## src/rtl/elevator_dispatcher_if.sv

```systemverilog
// Dispatcher <-> request/motion-unit signal bundle. The master side supplies the buttons and
// the motion feedback; the slave side (the dispatcher) returns the direction, door and lamps.
interface elevator_dispatcher_if;
    logic [6:0] carRequest;
    logic [6:0] hallUp;
    logic [6:0] hallDown;
    logic [2:0] currentFloor;
    logic       move;
    logic [1:0] currentDirection;
    logic       doorState;
    logic [6:0] pendingCar;
    logic [6:0] pendingUp;
    logic [6:0] pendingDown;

    modport master (
        output carRequest, hallUp, hallDown, currentFloor, move,
        input  currentDirection, doorState, pendingCar, pendingUp, pendingDown
    );
    modport slave (
        input  carRequest, hallUp, hallDown, currentFloor, move,
        output currentDirection, doorState, pendingCar, pendingUp, pendingDown
    );
endinterface

```

## src/rtl/elevator_dispatcher.sv

```systemverilog
// Collective-selective dispatcher for a 2-way, 7-floor car: latches calls, picks the sweep
// direction, times door openings and clears calls as they are served.
module elevator_dispatcher #(
    parameter logic [31:0] DOOR_HOLD = 32'd100_000_000
) (
    input  logic                 clk,
    input  logic                 reset,
    elevator_dispatcher_if.slave bus
);
    localparam logic [1:0] STOP = 2'b00, UP = 2'b10, DOWN = 2'b01;
    typedef enum logic [1:0] {IDLE, GO, RUN, DOOR_OPEN} state_t;

    state_t      state;
    logic        sweep_up, move_q;
    logic [31:0] cnt;

    logic [6:0] car_m, up_m, down_m, any_m, fmask, above_mask, below_mask, sw_hall, op_hall;
    logic       fvalid, above, below, here, ahead, behind, go_up;
    logic       car_here, sw_here, op_here, stop_here;
    logic       clr_c, clr_sw, clr_op, clr_u, clr_d;

    // Presses of this cycle join the decision so dir/door react one clk after the press.
    assign car_m  = bus.pendingCar  | bus.carRequest;
    assign up_m   = bus.pendingUp   | (bus.hallUp   & 7'b0111111);
    assign down_m = bus.pendingDown | (bus.hallDown & 7'b1111110);
    assign any_m  = car_m | up_m | down_m;

    assign fvalid     = (bus.currentFloor != 3'd0) && !bus.move;
    assign fmask      = fvalid ? (7'd1 << (bus.currentFloor - 3'd1)) : 7'd0;
    assign below_mask = fmask - 7'd1;
    assign above_mask = ~(fmask | below_mask);

    assign above     = |(any_m & above_mask);
    assign below     = |(any_m & below_mask);
    assign here      = |(any_m & fmask);
    assign ahead     = sweep_up ? above : below;
    assign behind    = sweep_up ? below : above;
    assign sw_hall   = sweep_up ? up_m : down_m;
    assign op_hall   = sweep_up ? down_m : up_m;
    assign car_here  = |(car_m & fmask);
    assign sw_here   = |(sw_hall & fmask);
    assign op_here   = |(op_hall & fmask);
    assign stop_here = car_here || sw_here || (op_here && !ahead);
    assign go_up     = above && (!below || sweep_up);

    // Opposite-direction hall call at the floor is only served on reversal.
    always_comb begin
        clr_c  = 1'b0;
        clr_sw = 1'b0;
        clr_op = 1'b0;
        if (fvalid) begin
            case (state)
                IDLE: if (here) begin
                    clr_c  = 1'b1;
                    clr_sw = 1'b1;
                    clr_op = 1'b1;
                end
                RUN: if (stop_here) begin
                    clr_c  = 1'b1;
                    clr_sw = 1'b1;
                end
                DOOR_OPEN: if (car_here || sw_here) begin
                    clr_c  = 1'b1;
                    clr_sw = 1'b1;
                end else if (cnt == 32'd0 && !ahead && op_here) begin
                    clr_op = 1'b1;
                end
                default: ;
            endcase
        end
    end
    assign clr_u = sweep_up ? clr_sw : clr_op;
    assign clr_d = sweep_up ? clr_op : clr_sw;

    always_ff @(posedge clk) begin
        if (reset) begin
            state                <= IDLE;
            sweep_up             <= 1'b1;
            move_q               <= 1'b0;
            cnt                  <= 32'd0;
            bus.currentDirection <= STOP;
            bus.doorState        <= 1'b0;
            bus.pendingCar       <= 7'd0;
            bus.pendingUp        <= 7'd0;
            bus.pendingDown      <= 7'd0;
        end else begin
            move_q          <= bus.move;
            bus.pendingCar  <= car_m  & ~(clr_c ? fmask : 7'd0);
            bus.pendingUp   <= up_m   & ~(clr_u ? fmask : 7'd0);
            bus.pendingDown <= down_m & ~(clr_d ? fmask : 7'd0);
            case (state)
                IDLE: begin
                    bus.currentDirection <= STOP;
                    bus.doorState        <= 1'b0;
                    if (fvalid && here) begin
                        state         <= DOOR_OPEN;
                        bus.doorState <= 1'b1;
                        cnt           <= DOOR_HOLD - 32'd1;
                    end else if (fvalid && (above || below)) begin
                        sweep_up             <= go_up;
                        state                <= GO;
                        bus.currentDirection <= go_up ? UP : DOWN;
                    end
                end
                GO: if (bus.move && !move_q) state <= RUN;
                RUN: if (fvalid) begin
                    if (stop_here) begin
                        state                <= DOOR_OPEN;
                        bus.doorState        <= 1'b1;
                        bus.currentDirection <= STOP;
                        cnt                  <= DOOR_HOLD - 32'd1;
                    end else if (!ahead) begin
                        // Only calls behind remain: let IDLE re-dispatch rather than overrun.
                        state                <= IDLE;
                        bus.currentDirection <= STOP;
                    end
                end
                DOOR_OPEN: if (fvalid) begin
                    if (car_here || sw_here) begin
                        cnt <= DOOR_HOLD - 32'd1;
                    end else if (cnt != 32'd0) begin
                        cnt <= cnt - 32'd1;
                    end else if (ahead) begin
                        bus.doorState        <= 1'b0;
                        state                <= GO;
                        bus.currentDirection <= sweep_up ? UP : DOWN;
                    end else if (op_here) begin
                        sweep_up <= ~sweep_up;
                        cnt      <= DOOR_HOLD - 32'd1;
                    end else if (behind) begin
                        sweep_up             <= ~sweep_up;
                        bus.doorState        <= 1'b0;
                        state                <= GO;
                        bus.currentDirection <= sweep_up ? DOWN : UP;
                    end else begin
                        bus.doorState <= 1'b0;
                        state         <= IDLE;
                    end
                end
                default: state <= IDLE;
            endcase
        end
    end
endmodule

```

## src/flat_wrapper.sv

```systemverilog
// flat-port wrapper written by rule: the top's interface ports become plain ports
module elevator_dispatcher_flat 
#(
    parameter logic [31:0] DOOR_HOLD = 32'd100_000_000
)
  (clk, reset, bus_carRequest, bus_hallUp, bus_hallDown, bus_currentFloor, bus_move, bus_currentDirection, bus_doorState, bus_pendingCar, bus_pendingUp, bus_pendingDown);
  elevator_dispatcher_if bus_i ();
  input  logic clk;
  input  logic reset;
  input wire logic [$bits(bus_i.carRequest)-1:0] bus_carRequest;
  input wire logic [$bits(bus_i.hallUp)-1:0] bus_hallUp;
  input wire logic [$bits(bus_i.hallDown)-1:0] bus_hallDown;
  input wire logic [$bits(bus_i.currentFloor)-1:0] bus_currentFloor;
  input wire logic [$bits(bus_i.move)-1:0] bus_move;
  output wire logic [$bits(bus_i.currentDirection)-1:0] bus_currentDirection;
  output wire logic [$bits(bus_i.doorState)-1:0] bus_doorState;
  output wire logic [$bits(bus_i.pendingCar)-1:0] bus_pendingCar;
  output wire logic [$bits(bus_i.pendingUp)-1:0] bus_pendingUp;
  output wire logic [$bits(bus_i.pendingDown)-1:0] bus_pendingDown;
  assign bus_i.carRequest = bus_carRequest;
  assign bus_i.hallUp = bus_hallUp;
  assign bus_i.hallDown = bus_hallDown;
  assign bus_i.currentFloor = bus_currentFloor;
  assign bus_i.move = bus_move;
  assign bus_currentDirection = bus_i.currentDirection;
  assign bus_doorState = bus_i.doorState;
  assign bus_pendingCar = bus_i.pendingCar;
  assign bus_pendingUp = bus_i.pendingUp;
  assign bus_pendingDown = bus_i.pendingDown;
  elevator_dispatcher #(.DOOR_HOLD(DOOR_HOLD)) u_core (.clk(clk), .reset(reset), .bus(bus_i));
endmodule
```

## config.mk

```make
export PLATFORM = asap7
export DESIGN_NAME = elevator_dispatcher_flat
export DESIGN_NICKNAME = d
export VERILOG_FILES = /design/src/rtl/elevator_dispatcher_if.sv /design/src/rtl/elevator_dispatcher.sv /design/src/flat_wrapper.sv
export SDC_FILE = /design/constraint.sdc
export NUM_CORES = 1
export LEC_CHECK = 0
export ABC_AREA = 1
export BUFFER_PORTS_ARGS = -buffer_cell BUFx4_ASAP7_75t_R
export CORE_MARGIN = 3
export CORE_UTILIZATION = 51
export CORNER = WC
export DETAILED_ROUTE_END_ITERATION = 12
export GPL_TIMING_DRIVEN = 1
export PLACE_DENSITY = 0.74
export SETUP_SLACK_MARGIN = 20.0
export SLEW_MARGIN = 20
export SYNTH_ARGS = -nofsm -noshare
export SYNTH_HDL_FRONTEND = slang
export SYNTH_SLANG_ARGS = --single-unit
export TNS_END_PERCENT = 1
```

## constraint.sdc

```tcl
# times in ps, capacitances in fF
create_clock -name clk -period 610 [get_ports clk]
set_input_delay 122 -clock clk [delete_from_list [all_inputs] [get_ports clk]]
set_output_delay 122 -clock clk [all_outputs]
set_load 2 [all_outputs]
```

== After elaboration in Yosys (flattened, before gate mapping) ==
Cells that the tools add are included.
Operators by class
  equality and inequality tests: 20
  shift-type cells: 1
  bitwise logic cells: 20
  multiplexer cells: 73
  reduce and logical (&&, ||, !) cells: 33
  add/subtract/negate cells: 3
Operators with widths (number)
  $mux W32: 8
  $pmux W32 S3: 1
  $and A7 B7 Y7: 9
  $mux W2: 24
  $mux W7: 6
  $reduce_or A7 Y1: 6
  $or A7 B7 Y7: 5
  $logic_not A32 Y1: 1
  $reduce_bool A32 Y1: 1
  $sub A32 B1 Y32 const B: 1
  $mux W1: 28
  $not A7 Y7: 4
  $reduce_and A8 Y1: 3
  $reduce_and A7 Y1: 2
  $ne A2 B1 Y1 const B: 6
  $ne A3 B1 Y1 const B: 3
  $logic_and A1 B1 Y1: 8
  $ne A2 B2 Y1 const B: 4
  $pmux W2 S4: 1
  $or A7 B6 Y7: 1
  $shl A1 B3 Y7 const A: 1
  $sub A7 B1 Y7 const B: 1
  $pmux W1 S3: 2
  $pmux W2 S3: 1
  14 further kinds: 23
Word-level totals
  output and inout bits: 24
  bits in registers: 60
  bits of input ports: 27
  logic and storage cells: 159

== Depth between registers and ports, before layout ==
Gate-level depths: netlist (run 1).
  depth in word-level cells: 20
  depth in mapped cells: 17
  gate-level depth less buffers: 17

== Least setup slack after synthesis (run 1) ==
Ideal clock, no wire load.
  path kind: in2reg
  start point: input port bus_currentFloor[1]
  end point: register u_core.cnt[23]
  stages on the path: 15
  buffers on the path: 3
  data arrival time: 629.9 ps
  required time: 580.1 ps
  setup slack: -49.7 ps
  cells stage by stage: BUFx5 > INVx4 > AND4x1 > BUFx3 > INVx1 > OAI21x1 > NOR3x1 > NAND2x2 > NOR2x1 > NAND2x1 > INVx2 > BUFx4f > NAND2x1 > NAND2x1 > AOI21x1
On the way
  longest elaborated chain between the ends: 14
Ends and longest elaborated chain
  start, declared: RTL line flat_wrapper.sv:13  | input wire logic [$bits(bus_i.currentFloor)-1:0] bus_currentFloor;
  $sub A3 B1 Y3 or $reduce_bool A3 Y1 (tied branches): RTL line elevator_dispatcher.sv:29, elevator_dispatcher.sv:28
  $shl A1 B3 Y7 or $logic_and A1 B1 Y1 (tied branches): RTL line elevator_dispatcher.sv:29, elevator_dispatcher.sv:28
  $mux W7: RTL line elevator_dispatcher.sv:29  | assign fmask = fvalid ? (7'd1 << (bus.currentFloor - 3'd1)) : 7'd0;
  $sub A7 B1 Y7: RTL line elevator_dispatcher.sv:30  | assign below_mask = fmask - 7'd1;
  $or A7 B7 Y7: RTL line elevator_dispatcher.sv:31  | assign above_mask = ~(fmask | below_mask);
  $not A7 Y7: RTL line elevator_dispatcher.sv:31
  $and A7 B7 Y7: RTL line elevator_dispatcher.sv:33  | assign above = |(any_m & above_mask);
  $reduce_or A7 Y1: RTL line elevator_dispatcher.sv:33
  $mux W1: RTL line elevator_dispatcher.sv:36  | assign ahead = sweep_up ? above : below;
  $logic_not A1 Y1: RTL line elevator_dispatcher.sv:43  | assign stop_here = car_here || sw_here || (op_here && !ahead);
  $logic_and A1 B1 Y1: RTL line elevator_dispatcher.sv:43
  $logic_or A1 B1 Y1: RTL line elevator_dispatcher.sv:43
  $ne A2 B1 Y1 (no line)
  $reduce_and A7 Y1 (no line)
  end signal, assigned: RTL line elevator_dispatcher.sv:98  | cnt <= DOOR_HOLD - 32'd1;
  end signal, assigned: RTL line elevator_dispatcher.sv:111  | cnt <= DOOR_HOLD - 32'd1;
  end signal, assigned: RTL line elevator_dispatcher.sv:120  | cnt <= DOOR_HOLD - 32'd1;
  end, declared: RTL line elevator_dispatcher.sv:15  | logic [31:0] cnt;
Parallel ways exist; a longest one is shown, timed or not. The select of a mux whose other input is x is not followed.
A chain may end at the register's enable or synchronous reset.

== Worst setup path after layout (run 1) ==
  start point: register u_core.cnt[8]
  end point: register u_core.bus.currentDirection[1] (netlist name)
On the way
  longest elaborated chain between the ends: 3
Ends and longest elaborated chain
  $reduce_bool A32 Y1: RTL line elevator_dispatcher.sv:121  | end else if (cnt != 32'd0) begin
  $ne A2 B2 Y1 (no line)
  $reduce_and A8 Y1 (no line)
Every way passes these cells.

==> flow_metrics.env, run 1 <==
export IMPL_status="completed"
export IMPL_synth_async_reset_ratio_pct=0
export IMPL_cts_buffers=9
export IMPL_vias_per_cell=6.28
export IMPL_mostFrequentLayoutCell="NAND2x1"
export IMPL_path_class="reg2reg"
export IMPL_wl_m3_um=757
export IMPL_layout_drive_gt1_share_pct=29.4
export IMPL_routed_wl_m4_um=160
export IMPL_port_buffers=48
export IMPL_hold_buffers=0
export IMPL_p_leak_nw=1100
export IMPL_routed_wl_um=1570
export IMPL_layout_common_cells="NAND2x1 (163), INVx1 (108), AOI21x1 (77)"
export IMPL_layout_nets=856
export IMPL_syn2layout_area_growth_pct=22.0
export IMPL_hpwl_um=1270
export IMPL_yosysWarnings=1
export IMPL_grt_pass1_vias=5610
export IMPL_dp_cells=898
export IMPL_m2Wirelength_um=587
export IMPL_vias=5787
export IMPL_cts_buffer_depth=2
export IMPL_start_util_pct=52.8
export IMPL_gp_congestion=0.543
export IMPL_min_period_ps=570
export IMPL_power_density_nw_per_um2=6740
export IMPL_tightest_slew_ps=164
export IMPL_finalCritPeriodShare_pct=93.4
export IMPL_synth_top_area_cell="DFFHQNx1"
export IMPL_drv_slew=0
export IMPL_synth_area_leaders="DFFHQNx1 (23%), NAND2x1 (20%), AOI21x1 (12%), OAI21x1 (7.2%), NOR2x1 (6.7%)"
export IMPL_crit_required_ps=677
export IMPL_drt_initial_drc_count=80
export IMPL_path_cells="NAND2x1 > NOR2x1 > NAND2x2 > NOR3x1 > NAND3x1 > NOR3x1 > NAND3x2 > BUFx2 > OAI21x1 > NAND2x1 > OAI21x1 > AOI21x1"
export IMPL_rsz0062_at_grt="true"
export IMPL_io_pins=51
export IMPL_synth_ff_type="DFFHQNx1"
export IMPL_finalHoldViolCount=0
export IMPL_path_max_fanout=4
export IMPL_die_w_um=18.2
export IMPL_crit_path_start_kind="register"
export IMPL_ant_nets=0
export IMPL_clk_latency_ps=93
export IMPL_die_area_sq_um=333
export IMPL_ys_ff_latch=60
export IMPL_avgSynthCellArea_sq_um=0.111
export IMPL_row_count=44
export IMPL_skew_ps=7.10
export IMPL_core_sq_um=145
export IMPL_first_pass_iters=4
export IMPL_ys_seq_area_share_pct=22.9
export IMPL_grt_start_max_net_pins=28
export IMPL_worst_path_max_delay_cell="DFFHQNx1"
export IMPL_max_freq_mhz=1760
export IMPL_drc_errors=0
export IMPL_cts_clk_slew_worst_paths_ps=34
export IMPL_clock_sinks=60
export IMPL_setup_viol=0
export IMPL_yosysTopAreaCellShare_pct=22.9
export IMPL_netlist_area_sq_um=76.5
export IMPL_relSlewSlack_pct=48.8
export IMPL_endpoint_kind="register"
export IMPL_maxCapViolations=0
export IMPL_layout_cells_non_filler=921
export IMPL_grt_overflow_total=0
export IMPL_syn_nets=719
export IMPL_max_vdd_ir_drop_mv=2.95
export IMPL_grt_pass1_wl_um=2580
export IMPL_diodes=0
export IMPL_wl_per_cell_um=1.70
export IMPL_die_y_um=18.2
export IMPL_grt_usage_pct=5.75
export IMPL_htreeDepth=3
export IMPL_finalPower_mw=0.629
export IMPL_cts_tree="built"
export IMPL_synth_distinct_cells=31
export IMPL_critPathMaxStageDelay_ps=96
export IMPL_syn_inst=692
export IMPL_cts_root_buf="BUFx4"
export IMPL_cp_data_arrival_time_ps=637
export IMPL_hold_path_class="in2reg"
-- metrics by stage --
step	instance area (sq um)	hold WS (ps)	setup WS, ps	util (%)	setup TNS (ps)
6_report	93.3	92.4	40.4	64.4	0
3_3_place_gp	90.8	92.4	-47.9	62.6	-2289
5_1_grt	93.3	89.9	10.8	64.4	0
4_1_cts	92.5	90.6	20.6	63.8	0
2_1_floorplan	78.1	97.3	-24.4	-	-454
3_5_place_dp	90.8	93.6	-53.4	62.6	-2554
-- worst max-delay path, delay by kind of cell (launching register included) --
family | cells | cell delay [ps]
buffers and inverters | 1 | 49
flip-flops | 1 | 96
AO/OA/AOI/OAI | 3 | 67
AND/OR/NAND/NOR | 8 | 328
-- cell type report --
cell class / instances / area (sq um)
multi-input cells: 492 / 52.7
fillers: 765 / 51.6
flip-flops and latches: 60 / 17.5
repair buffers: 150 / 13.7
inverters: 116 / 5.32
well taps: 88 / 2.57
clock buffers: 12 / 1.31
clock inverters: 3 / 0.248
-- state kept, by name (all words and copies together) (netlist names), 2 cells and up --
| name | flops |
|---|---|
| u_core.cnt | 32 |
| u_core.state | 2 |
| u_core.bus.pendingUp | 7 |
| u_core.bus.pendingDown | 7 |
| u_core.bus.pendingCar | 7 |
| u_core.bus.currentDirection | 2 |
-- final timing paths --
| path | start | endpoint | slack (ps) | cells after the start |
|---|---|---|---|---|
| min | bus_carRequest[3] | u_core.bus.pendingCar[3]$_SDFF_PP0_ | 92 | 3 |
| max reg2reg | u_core.cnt[8]$_SDFFE_PP0P_ | u_core.bus.currentDirection[1]$_SDFFE_PP0P_ | 40 | 12 |
| min reg2reg | u_core.bus.doorState$_SDFFE_PP0P_ | u_core.bus.doorState$_SDFFE_PP0P_ | 94 | 3 |
| max | u_core.cnt[8]$_SDFFE_PP0P_ | u_core.bus.currentDirection[1]$_SDFFE_PP0P_ | 40 | 12 |
-- kinds of logic (layout without fill, tap and decap cells) --
kind of cell	Yosys count	count (layout)	share of synthesized area, %
buffers and inverters	140	281	9.61
DFF	60	60	22.9
and+or+nand+nor	305	305	38.7
AOI/OAI and AO/OA	166	166	24.4
xor gates and xnor gates	21	21	4.40
-- Yosys cell counts, types with 4 or more instances --
library cell    n
AO21x1         28
BUFx3           7
NAND2x1       179
AND4x1          4
NOR3x1         12
NAND2x2         4
NAND3x1        17
AOI21x1        77
OA21x2          8
INVx2           5
OAI21x1        47
BUFx2          12
DFFHQNx1       60
NOR2x1         59
AND3x1          5
AND2x2         15
INVx1         110
XOR2x2         21
-- metal layers --
layer / share of wire [%] / vias to the layer above / global-route usage (%)
M7: 0 / - / 0
M6: 0 / 0 / 0
M5: 4.1 / 0 / 2.09
M4: 10 / 52 / 2.27
M3: 48 / 239 / 11.4
M2: 37 / 3062 / 12.1
M1: - / 2434 / -
-- what timing repair did --
item	CTS	global route
resized for setup	0	7
setup buffers	1	5
endpoints found under the setup margin	45	50
pin swaps	1	2
cloned	0	2
-- power breakdown --
group / internal [mW] / switching [mW] / total [mW] / leakage, nW
clock network: 0.0315 / 0.0361 / 0.0676 / 25.8
registers: 0.129 / 0.0202 / 0.149 / 168
logic: 0.168 / 0.243 / 0.412 / 908
total: 0.329 / 0.299 / 0.629 / 1100
(Power assumes the default switching activity.)
==> run 2, diff against run 1 <==
- ABC_AREA: 1 -> not set
- PLACE_DENSITY: 0.74 -> 0.75
==> run 2 against run 1 <==
Net effect: register-to-register slack lost 27 ps; count of clock-buffer cells in the layout unchanged; worst hold slack lost 20 ps; first-iteration DRC count rose by 93%; clock skew fell by 0.19 ps; combinational power shrank 43%; critical endpoint is now u_core.cnt[2]$_SDFFE_PP0P_; largest power group unchanged; highest routed layer unchanged.
==> flow_metrics.env, run 2 <==
export IMPL_mostFrequentLayoutCell="BUFx2"
export IMPL_synthTopCellsByCount="INVx1 (66), DFFHQNx1 (60), OA211x2 (42)"
export IMPL_power_density_nw_per_um2=5590
export IMPL_hold_buffers=0
export IMPL_die_w_um=17.5
export IMPL_wl_m3_um=834
export IMPL_m2Wirelength_um=499
export IMPL_endpoint_kind="register"
export IMPL_vias=5578
export IMPL_yosysTopAreaCellShare_pct=26.1
export IMPL_start_util_pct=53.1
export IMPL_finalPower_mw=0.440
export IMPL_cts_clk_slew_worst_paths_ps=34
export IMPL_max_vdd_ir_drop_mv=2.23
export IMPL_maxCapViolations=0
export IMPL_setup_viol=0
export IMPL_grt_overflow_total=0
export IMPL_synth_area_leaders="DFFHQNx1 (26%), OA211x2 (7.3%), AND3x1 (4.4%), AO21x1 (4.3%), INVx1 (4.3%)"
export IMPL_layout_nets=698
export IMPL_clk_latency_ps=93
export IMPL_wl_per_cell_um=2.07
export IMPL_tns_ps=0
export IMPL_row_count=41
export IMPL_fillers=678
export IMPL_synth_ff_type="DFFHQNx1"
export IMPL_path_max_fanout=5
export IMPL_relSlewSlack_pct=27.0
export IMPL_synth_async_reset_ratio_pct=0
export IMPL_first_pass_iters=4
export IMPL_status="completed"
export IMPL_vias_per_cell=7.37
export IMPL_cts_root_buf="BUFx4"
export IMPL_tightest_slew_ps=234
export IMPL_yosysWarnings=1
export IMPL_regMostFlops="u_core.cnt"
export IMPL_cts_buffers=9
export IMPL_syn2layout_area_growth_pct=17.4
export IMPL_cts_buffer_depth=2
export IMPL_drv_slew=0
export IMPL_grt_start_max_net_pins=47
export IMPL_clock_sinks=60
export IMPL_crit_path_start_kind="register"
export IMPL_gp_congestion=0.566
export IMPL_path_class="reg2reg"
export IMPL_layout_drive_gt1_share_pct=45.3
export IMPL_core_sq_um=126
export IMPL_hpwl_um=1230
export IMPL_rsz0062_at_grt="true"
export IMPL_die_y_um=17.5
export IMPL_grt_pass1_wl_um=2490
export IMPL_finalCritPeriodShare_pct=97.9
export IMPL_layout_common_cells="BUFx2 (85), INVx1 (64), DFFHQNx1 (60)"
export IMPL_dp_cells=740
export IMPL_skew_ps=6.91
export IMPL_avgSynthCellArea_sq_um=0.119
export IMPL_largest_reg_flops=32
export IMPL_ant_nets=0
export IMPL_syn_nets=589
export IMPL_port_buffers=48
export IMPL_routed_wl_m4_um=174
export IMPL_cp_data_arrival_time_ps=684
export IMPL_cts_tree="built"
export IMPL_grt_usage_pct=6.20
export IMPL_ys_ff_latch=60
export IMPL_grt_pass1_vias=5224
export IMPL_max_freq_mhz=1680
export IMPL_hold_path_class="in2reg"
export IMPL_drc_errors=0
export IMPL_synth_most_common_cell="INVx1"
export IMPL_synth_top_area_cell="DFFHQNx1"
export IMPL_synth_distinct_cells=43
export IMPL_crit_required_ps=697
export IMPL_syn_inst=562
export IMPL_drt_initial_drc_count=154
export IMPL_ys_seq_area_share_pct=26.1
export IMPL_io_pins=51
export IMPL_routed_wl_um=1570
export IMPL_layout_cells_non_filler=757
export IMPL_timing_hold_ws_ps=72.8
export IMPL_postLayoutCoreUtil_pct=62.3
export IMPL_finalHoldViolCount=0
export IMPL_diodes=0
export IMPL_die_area_sq_um=305
export IMPL_netlist_area_sq_um=66.9
export IMPL_p_leak_nw=991
export IMPL_min_period_ps=597
export IMPL_htreeDepth=3
==> run 2: cell types whose count changed in the layout (fill, tap and decap cells not counted), sizes merged, moves of 16 or more <==
cell / before / now
INV: 119 / 70
OR3: 2 / 26
OAI21: 47 / 7
AOI21: 77 / 13
AND3: 5 / 36
XOR2: 21 / 0
NOR2: 62 / 21
OR2: 1 / 19
OA211: 0 / 42
AND4: 4 / 20
NAND2: 183 / 27
==> run 2: logic make-up after synthesis <==
kind of cell / Yosys count / synth area share (%)
AO/OA/AOI/OAI: 168 / 31.0
AND/OR/NAND/NOR: 210 / 29.8
flip-flops: 60 / 26.1
buffers and inverters: 124 / 13.1
==> run 2: where the power goes <==
group          switching (mW)  internal (mW)
Combinational           0.114          0.119
Clock                  0.0353         0.0295
Sequential             0.0156          0.125
==> run 2: routing by layer <==
layer / up-vias / global-route usage [%] / part of all wire, %
M3: 325 / 13.6 / 53
M5: 0 / 1.67 / 3.6
M6: 0 / 0 / 0
M7: - / 0 / 0
M4: 52 / 2.76 / 11
M1: 2228 / - / -
M2: 2973 / 11.9 / 32
==> run 2: worst paths after layout <==
kind	startpoint	to	slack (ps)	depth (start not counted)
worst max register to register	u_core.sweep_up$_SDFFE_PP1P_	u_core.cnt[2]$_SDFFE_PP0P_	13	11
worst max-delay path	u_core.sweep_up$_SDFFE_PP1P_	u_core.cnt[2]$_SDFFE_PP0P_	13	11
worst min-delay path	reset	u_core.cnt[25]$_SDFFE_PP0P_	73	2
worst min register to register	u_core.bus.doorState$_SDFFE_PP0P_	u_core.bus.doorState$_SDFFE_PP0P_	101	2
==> run 2: area by class of cell <==
type | count | area (sq um) | share of cell area (%)
multi-input cells | 378 | 40.7 | 51.8
clock buffers | 12 | 1.27 | 1.61
clock inverters | 3 | 0.248 | 0.315
inverters | 67 | 3.02 | 3.84
repair buffers | 155 | 13.4 | 17.1
well taps | 82 | 2.39 | 3.04
flip-flops and latches | 60 | 17.5 | 22.3
==> run 2: worst max-delay path: stages (launching register included) <==
cell	delay [ps]
DFFHQNx1	100
BUFx3	43
OR3x1	44
AO21x1	42
AO22x1	46
OR4x1	76
BUFx3	44
OR3x1	56
BUFx3	36
AO21x1	32
AND3x1	25
OA211x2	47
==> run 2: through the flow <==
| step | setup WS, ps | area (sq um) |
|---|---|---|
| finish | 13.1 | 78.6 |
| floorplan | -70.6 | 67.1 |
| CTS | 16.3 | 78.5 |
| detailed placement | -80.1 | 76.8 |
| global route | 5.13 | 78.6 |
| global placement | -77.7 | 76.8 |
==> run 2: timing repair <==
action                                  in CTS  in global routing
pin swaps                                    1                  2
resized for setup                            4                  1
gates cloned                                 0                  0
setup buffers                                1                  1
endpoints found under the setup margin      40                 38
